**config.mk**
```make
export PLATFORM = asap7
export DESIGN_NAME = anita3_trig_scheduler
export DESIGN_NICKNAME = d
export VERILOG_FILES = /design/src/rtl/anita3_trig_scheduler.sv
export SDC_FILE = /design/constraint.sdc
export NUM_CORES = 1
export LEC_CHECK = 0
export ABC_CLOCK_PERIOD_IN_PS = 855
export BUFFER_PORTS_ARGS = -buffer_cell BUFx2_ASAP7_75t_R
export CELL_PAD_IN_SITES_DETAIL_PLACEMENT = 2
export CELL_PAD_IN_SITES_GLOBAL_PLACEMENT = 2
export CORE_AREA = 1 1 16.5 18.2
export CORNER = TC
export DETAILED_ROUTE_END_ITERATION = 16
export DIE_AREA = 0 0 17.5 19.2
export PLACE_DENSITY_LB_ADDON = 0.1
export SLEW_MARGIN = 20
export SYNTH_ARGS = -nofsm -noshare
export SYNTH_HDL_FRONTEND = slang
export SYNTH_SLANG_ARGS = --single-unit
```
**constraint.sdc**
```tcl
# times in ps, capacitances in fF
create_clock -name clk250_i -period 855 [get_ports clk250_i]
set_clock_uncertainty 20 [all_clocks]
set_input_delay 42.75 -clock clk250_i [delete_from_list [all_inputs] [get_ports clk250_i]]
set_output_delay 42.75 -clock clk250_i [all_outputs]
set_load 5 [all_outputs]
```
**src/rtl/anita3_trig_scheduler.sv**
```systemverilog
// Trigger-time scheduler: queues absolute trigger times and arms the timebase comparator
// one PPS second at a time, reporting each head entry as fired or missed.
module anita3_trig_scheduler #(
    parameter int unsigned DEPTH = 4
) (
    input  logic                     clk250_i,
    input  logic                     rst_n_i,
    input  logic                     pps_i,
    input  logic                     enable_i,
    input  logic                     flush_i,
    input  logic                     wr_i,
    input  logic [31:0]              wr_time_i,
    input  logic                     trig_i,
    output logic [31:0]              trig_time_o,
    output logic                     trig_en_o,
    output logic                     fired_o,
    output logic                     missed_o,
    output logic                     overflow_o,
    output logic [$clog2(DEPTH):0]   count_o
);

    localparam int unsigned AW = $clog2(DEPTH);
    localparam int unsigned CW = AW + 1;

    typedef enum logic [1:0] {
        StIdle,
        StWait,
        StArmed
    } state_e;

    state_e         state_q, state_d;
    logic [31:0]    mem_q [DEPTH];
    logic [AW-1:0]  wr_ptr_q, wr_ptr_d;
    logic [AW-1:0]  rd_ptr_q, rd_ptr_d;
    logic [CW-1:0]  count_q, count_d;
    logic [31:0]    trig_time_q, trig_time_d;
    logic           fired_q, fired_d;
    logic           missed_q, missed_d;
    logic           overflow_q, overflow_d;
    logic           full, push, pop;
    logic [31:0]    head_d;

    always_comb begin
        // DEPTH is a power of two, so the MSB of the count is set only when full.
        full       = count_q[AW];
        push       = wr_i & ~full & ~flush_i;
        overflow_d = wr_i & full & ~flush_i;
        pop        = 1'b0;
        fired_d    = 1'b0;
        missed_d   = 1'b0;

        if (state_q == StArmed && enable_i && !flush_i) begin
            if (trig_i) begin
                pop     = 1'b1;
                fired_d = 1'b1;
            end else if (pps_i) begin
                pop      = 1'b1;
                missed_d = 1'b1;
            end
        end

        wr_ptr_d = wr_ptr_q + AW'(push);
        rd_ptr_d = rd_ptr_q + AW'(pop);
        count_d  = count_q + CW'(push) - CW'(pop);
        if (flush_i) begin
            rd_ptr_d = wr_ptr_q;
            count_d  = '0;
        end

        // New head may be the word being written this cycle (queue was or becomes empty).
        if (push && rd_ptr_d == wr_ptr_q) begin
            head_d = wr_time_i;
        end else begin
            head_d = mem_q[rd_ptr_d];
        end
        trig_time_d = (count_d != '0) ? head_d : trig_time_q;

        state_d = state_q;
        if (flush_i || !enable_i) begin
            state_d = StIdle;
        end else begin
            case (state_q)
                StIdle: begin
                    if (count_q != '0) state_d = StWait;
                end
                StWait: begin
                    if (pps_i) state_d = StArmed;
                end
                StArmed: begin
                    if (trig_i) begin
                        state_d = (count_d != '0) ? StWait : StIdle;
                    end else if (pps_i) begin
                        // The next head arms at this same PPS edge.
                        state_d = (count_d != '0) ? StArmed : StIdle;
                    end
                end
                default: state_d = StIdle;
            endcase
        end
    end

    always_ff @(posedge clk250_i or negedge rst_n_i) begin
        if (!rst_n_i) begin
            state_q     <= StIdle;
            wr_ptr_q    <= '0;
            rd_ptr_q    <= '0;
            count_q     <= '0;
            trig_time_q <= '0;
            fired_q     <= 1'b0;
            missed_q    <= 1'b0;
            overflow_q  <= 1'b0;
        end else begin
            state_q     <= state_d;
            wr_ptr_q    <= wr_ptr_d;
            rd_ptr_q    <= rd_ptr_d;
            count_q     <= count_d;
            trig_time_q <= trig_time_d;
            fired_q     <= fired_d;
            missed_q    <= missed_d;
            overflow_q  <= overflow_d;
        end
    end

    always_ff @(posedge clk250_i) begin
        if (push) begin
            mem_q[wr_ptr_q] <= wr_time_i;
        end
    end

    // Decoded from the state register, so an asynchronous reset drops it immediately.
    assign trig_en_o   = (state_q == StArmed);
    assign trig_time_o = trig_time_q;
    assign fired_o     = fired_q;
    assign missed_o    = missed_q;
    assign overflow_o  = overflow_q;
    assign count_o     = count_q;

endmodule
```
==> out/metrics.csv, run 1 <==
stage,metric,value,unit
place,portBuffers,77,
critical_path,cp_cell_sequence,"INVx1, AND5x2, XNOR2x2, NOR2x1, FAx1, AO21x1, NAND2x2, NAND3x2, OA222x2",
routing,firstDrtPassIters,4,
grt,grt_pass1_vias,8436,
clock_tree,cts_setup_buffers,0,
logic_synthesis,syn_inst,803,
floorplan,num_rows,63,
critical_path,critPathLaunchType,register,
clock_tree,cts_tree,done,
place,placedCellCount,995,
logic_synthesis,synth_fa_ha_area_share,0.1797,%
critical_path,crit_buf_inv,1,
logic_synthesis,synth_comb_area_leader,compound AO/OA/AOI/OAI gates,
clock_tree,clock_latency,86,ps
place,placed_area,120.0,um^2
logic_synthesis,synth-simple-area-share,21.75,%
timing,tightest_slew,217.4,ps
floorplan,dieHeight,19.20,um
cells_and_area,layout.cells.non_filler,1170,
job,cap_violations,0,
logic_synthesis,ys_ff_latch,172,
grt,grt_pass1_wl,4314,um
routing,wl_per_cell,2.303,um
critical_path,path_class,register to register,
routing,wirelength,2694,um
floorplan,io_pins,78,
place,gp_congestion,0.5175,
cells_and_area,fillers,1754,
floorplan,initial_utilization,43.25,%
cells_and_area,drive_above_1_share,30.84,%
logic_synthesis,synth_top_area_cell,DFFHQNx1,
logic_synthesis,synth_top_cell_area_share,32.85,%
timing,hold_violations,0,
cells_and_area,area_delta_synth_final,19.58,%
critical_path,critPathCaptureType,register,
grt,grt_max_degree,49,
power_and_ir_drop,power_density,9218,nW/um^2
routing,routed-via-count,8284,
critical_path,cp_top_family,simple AND/OR/NAND/NOR gates,
logic_synthesis,synth_xor_xnor_area_share,0.5647,%
power_and_ir_drop,power_leakage,99.02,nW
timing,rsz0062_at_grt,no,
timing,slew_headroom,32.05,%
cells_and_area,nets,1072,
logic_synthesis,ys_seq_area_share,47.54,%
clock_tree,cts_made_buffers,17,
grt,track_usage,10.02,%
routing,viasPerCell,7.080,
timing,post-route-period-util,69.20,%
critical_path,timing.critical_path.fanout_max,35,
routing,drtAntennaViolNets,0,
timing,period_needed,591.7,ps
cells_and_area,diodes,0,
logic_synthesis,ys_warn_count,1,
outcome,status,completed,
logic_synthesis,synth_cell_types,40,
critical_path,cp.arrival,649,ps
routing,drc_errors,0,
clock_tree,cts-root-buf,BUFx4,
logic_synthesis,ys.flop_type,DFFHQNx1,
logic_synthesis,avgSynthCellArea,0.1415,um^2
place,hpwl,1566,um
power_and_ir_drop,finalPower,0.001252,W
clock_tree,cts.path.max_buffers,2,
grt,gr-total-overflow,0,
timing,setup-tns-final,0,ps
cells_and_area,design_area,135.9,um^2
timing,slew_viol_final,0,
floorplan,die_w,17.50,um
logic_synthesis,synth-compound-area-share,23.13,%
routing,dr.first_iter.drc_count,153,
logic_synthesis,synth_area_leaders,"DFFHQNx1 (33%), DFFASRHQNx1 (15%), NOR2x1 (10%)",
clock_tree,clk_pin_slew,18,ps
floorplan,core,262.7,um^2
critical_path,slowest_stage,NAND3x2,
hold_path,hp-class,primary input to async pin,
timing,max_freq,1690,MHz
logic_synthesis,synth_area,113.6,um^2
logic_synthesis,async_flop_share,25.58,%
clock_tree,h-tree-depth,4,
power_and_ir_drop,ir_worst_vdd,2.912,mV
critical_path,required,912,ps
floorplan,die-area,336.0,um^2
clock_tree,cts.sinks,172,
timing,final-setup-viol-count,0,
critical_path,cp_slowest_stage_delay,89,ps
cells in the final DEF, fill, tap and decap left out, types with 7 or more instances in the layout:
cell type and count:
DFFHQNx1 128, BUFx3 7, AO32x1 31, AOI21x1 32
BUFx10 16, NAND2x1 95, TIEHIx1 44, AND3x1 11
NOR2x1 134, DFFASRHQNx1 44, OA222x2 31, INVx1 49
AO21x1 130, BUFx2 222
area by class of cell:
cell class	instances	area [um^2]	share of cell area (%)
inverters	51	2.304	1.696
multi-input cells	518	51.85	38.16
clock buffers	21	4.432	3.263
repair buffers	228	16.72	12.31
well taps	126	3.674	2.704
flip-flops and latches	172	54.00	39.75
clock inverters	10	0.9477	0.6976
tie cells	44	1.925	1.417
routing by layer:
metal | wire [um] | up-vias | track usage [%]
M6 | 0 | 0 | 0
M4 | 154 | 61 | 2.320
M2 | 1063 | 4705 | 22.15
M5 | 46 | 0 | 1.914
M3 | 1430 | 340 | 22.03
M1 | - | 3178 | -
M7 | 0 | - | 0
registers in the layout (all words and copies together) (netlist names):
name,cells
overflow_o,1
state_q,2
fired_o,1
count_o,3
wr_ptr_q,2
rd_ptr_q,2
trig_time_o,32
missed_o,1
mem_q,128
cell families after synthesis:
family,count (synthesis)
flip-flops,172
other,1
AO/OA/AOI/OAI,240
AND/OR/NAND/NOR,273
XOR/XNOR,4
buffers and inverters,112
adder cells (fa/ha/maj),1
path summary, 6_finish.rpt:
| kind | cells past startpoint | slack, ps | to | from |
|---|---|---|---|---|
| setup / recovery | 9 | 263 | trig_time_o[9]$_DFFE_PN0P_ | state_q[1]$_DFFE_PN0P_ |
| hold / removal | 4 | 11 | trig_time_o[12]$_DFFE_PN0P_ | rst_n_i |
| setup reg to reg | 9 | 263 | trig_time_o[9]$_DFFE_PN0P_ | state_q[1]$_DFFE_PN0P_ |
| hold reg to reg | 2 | 54 | mem_q[0][17]$_DFFE_PP_ | mem_q[0][17]$_DFFE_PP_ |
| max in group asynchronous | 5 | 704 | trig_time_o[13]$_DFFE_PN0P_ | rst_n_i |
| min in group clk250_i | 5 | 12 | missed_o$_DFF_PN0_ | pps_i |
cell usage after synthesis (2+ instances only):
| cell | instances |
|---|---|
| NAND2x1 | 95 |
| OA222x2 | 31 |
| OR5x1 | 3 |
| OA21x2 | 5 |
| AND2x2 | 5 |
| OR2x2 | 3 |
| XNOR2x2 | 3 |
| AO21x1 | 130 |
| OR3x1 | 5 |
| AND4x1 | 4 |
| BUFx2 | 42 |
| AO31x2 | 2 |
| OAI21x1 | 2 |
| BUFx4f | 3 |
| AO221x1 | 2 |
| OA211x2 | 3 |
| AND3x1 | 11 |
| DFFASRHQNx1 | 44 |
| BUFx6f | 2 |
| INVx1 | 50 |
| AO32x1 | 31 |
| AOI21x1 | 32 |
| DFFHQNx1 | 128 |
| BUFx3 | 11 |
| BUFx12f | 3 |
| NOR2x1 | 134 |
| OR4x1 | 6 |
tightest hold or removal path, cell delays in order:
cell and delay [ps]:
BUFx2 13, BUFx2 15, BUFx2 16, BUFx2 67
where the power goes:
group / leakage (nW) / total (W) / internal [W] / switching [W]
logic: 53.8 / 0.000508 / 0.000254 / 0.000254
clock network: 7.82 / 0.000210 / 0.000115 / 0.0000955
registers: 37.4 / 0.000535 / 0.000443 / 0.0000915
total: 99.0 / 0.00125 / 0.000811 / 0.000441
per-stage QoR:
stage                     hold WS, ps  utilization, %  setup WS [ps]
after floorplan                 1.587               -          422.4
after global placement          51.33           45.67          268.5
after detailed placement        51.98           45.67          261.1
after CTS                      0.1032           51.60          270.0
after global routing            8.815           51.72          242.2
final                           11.47           51.72          263.3
what timing repair did:
action,4_1_cts,5_1_grt
hold endpoints to repair,211,7
hold buffers,140,4
endpoints found under the setup margin,0,0
resized for setup,0,0
Note: power is estimated with default switching activity, not from simulation.
==> run 2, diff against run 1 <==
- ABC_CLOCK_PERIOD_IN_PS: 855 -> 553
- CORE_AREA: 1 1 16.5 18.2 -> 1 1 17 18.8
- DIE_AREA: 0 0 17.5 19.2 -> 0 0 18 19.8
- clock period: 855 -> 553 ps (I/O delays scaled with it)
==> out/metrics.csv, run 2 (synthesis results as in run 1) <==
stage,metric,value,unit
outcome,status,completed,
routing,wl_m2,1093,um
power_and_ir_drop,finalPower,0.001993,W
critical_path,cp.arrival,554,ps
timing,slew_headroom,30.81,%
clock_tree,cts-root-buf,BUFx4,
routing,drc_errors,0,
grt,track_usage,9.937,%
power_and_ir_drop,ir_worst_vdd,3.858,mV
routing,dr_wl_m3,1534,um
timing,final-setup-viol-count,0,
routing,firstDrtPassIters,6,
critical_path,critPathLaunchType,register,
clock_tree,h-tree-depth,4,
timing,max_freq,1962,MHz
cells_and_area,drive_above_1_share,33.70,%
critical_path,critPathCaptureType,register,
floorplan,dieHeight,19.80,um
grt,gr-total-overflow,0,
floorplan,die-area,356.4,um^2
place,gp_congestion,0.5168,
floorplan,die_w,18,um
timing,slew_viol_final,0,
place,portBuffers,77,
critical_path,path_class,register to register,
timing,hold_violations,0,
hold_path,hp-class,primary input to register,
routing,route.m4.wl,173,um
clock_tree,cts.sinks,172,
clock_tree,cts.repair.resized,0,
grt,grt_max_degree,65,
routing,wirelength,2861,um
cells_and_area,fillers,1851,
cells_and_area,regArea,54.00,um^2
job,cap_violations,0,
grt,grt_pass1_vias,8797,
floorplan,io_pins,78,
place,pre_cts_ws,54.20,ps
critical_path,required,597,ps
timing,layout_setup_ws,43.26,ps
timing,tightest_slew,221.4,ps
clock_tree,clk_pin_slew,19,ps
place,placedCellCount,1009,
routing,routed-via-count,8598,
cells_and_area,layout.cells.non_filler,1219,
timing,post-route-period-util,92.18,%
critical_path,timing.critical_path.fanout_max,34,
routing,drtAntennaViolNets,0,
cells_and_area,area_delta_synth_final,23.70,%
power_and_ir_drop,power_density,14180,nW/um^2
clock_tree,clock_latency,87,ps
cells_and_area,final_core_util,50.27,%
clock_tree,cts_made_buffers,17,
clock_tree,cts.path.max_buffers,2,
floorplan,initial_utilization,40.64,%
critical_path,reg2reg_slack,43,ps
cells_and_area,diodes,0,
floorplan,core,279.6,um^2
cells_and_area,layout_commonest_cell,BUFx2,
timing,period_needed,509.7,ps
timing,setup-tns-final,0,ps
cells_and_area,final_cell_mix,"BUFx2 (257), NOR2x1 (134), AO21x1 (130)",
routing,viasPerCell,7.053,
floorplan,num_rows,65,
place,hpwl,1689,um
cells_and_area,top_register,mem_q,
cells_and_area,largest_reg_flops,128,
power_and_ir_drop,power_leakage,104.7,nW
timing,rsz0062_at_grt,no,
routing,wl_per_cell,2.347,um
cells_and_area,nets,1116,
grt,grt_pass1_wl,4526,um
routing,dr.first_iter.drc_count,169,
cells_and_area,multi_input_area,51.85,um^2
clock_tree,cts_tree,done,
-- run 2: power by group --
part / internal, W / switching (W)
clock network: 0.000214 / 0.000150
registers: 0.000685 / 0.000143
logic: 0.000399 / 0.000401
-- run 2: per-stage QoR --
| step | instance area, um^2 | hold WS, ps |
|---|---|---|
| after floorplan | 115.5 | -13.51 |
| after global placement | 121.2 | 37.48 |
| after detailed placement | 121.2 | 38.21 |
| after CTS | 140.3 | 0.009992 |
| after global routing | 140.5 | 0.09005 |
| final | 140.5 | 3.321 |
-- run 2: critical path, stage by stage (launching register included) --
cell and delay, ps:
DFFASRHQNx1 85, INVx1 26, AND5x2 47, XNOR2x2 42
NOR2x1 14, FAx1 62, AO21x1 41, NAND2x2 19
BUFx3 56, OR2x2 36, OA211x2 26
-- run 2: repair_timing --
item	4_1_cts	5_1_grt
endpoints found under the hold margin	213	7
hold buffers	175	3
setup buffers	0	0
-- run 2: final timing paths --
path                                         from                           to  depth (start not counted)
min reg2reg                 mem_q[2][7]$_DFFE_PP_        mem_q[2][7]$_DFFE_PP_                          2
max reg2reg                state_q[1]$_DFFE_PN0P_   trig_time_o[7]$_DFFE_PN0P_                         10
min                                 wr_time_i[19]       mem_q[0][19]$_DFFE_PP_                          5
min in group asynchronous                 rst_n_i  trig_time_o[20]$_DFFE_PN0P_                          4
max in group asynchronous                 rst_n_i   trig_time_o[3]$_DFFE_PN0P_                          4
max                        state_q[1]$_DFFE_PN0P_   trig_time_o[7]$_DFFE_PN0P_                         10
-- run 2: final cells by class --
cell class,count,share of cell area (%)
Clock buffer,25,3.870
Tie cell,44,1.369
Tap cell,130,2.697
Clock inverter,7,0.6536
Multi-Input combinational cell,518,36.89
Inverter,51,1.639
Sequential cell,172,38.43
Timing Repair Buffer,272,14.45
-- run 2: layer usage --
layer  vias up  share of wire, %  track usage [%]
M3         385                54            22.34
M4          60               6.0            2.121
M7           -                 0                0
M2        4886                38            21.32
M1        3267                 -                -
M5           0               2.1            2.069
M6           0                 0                0
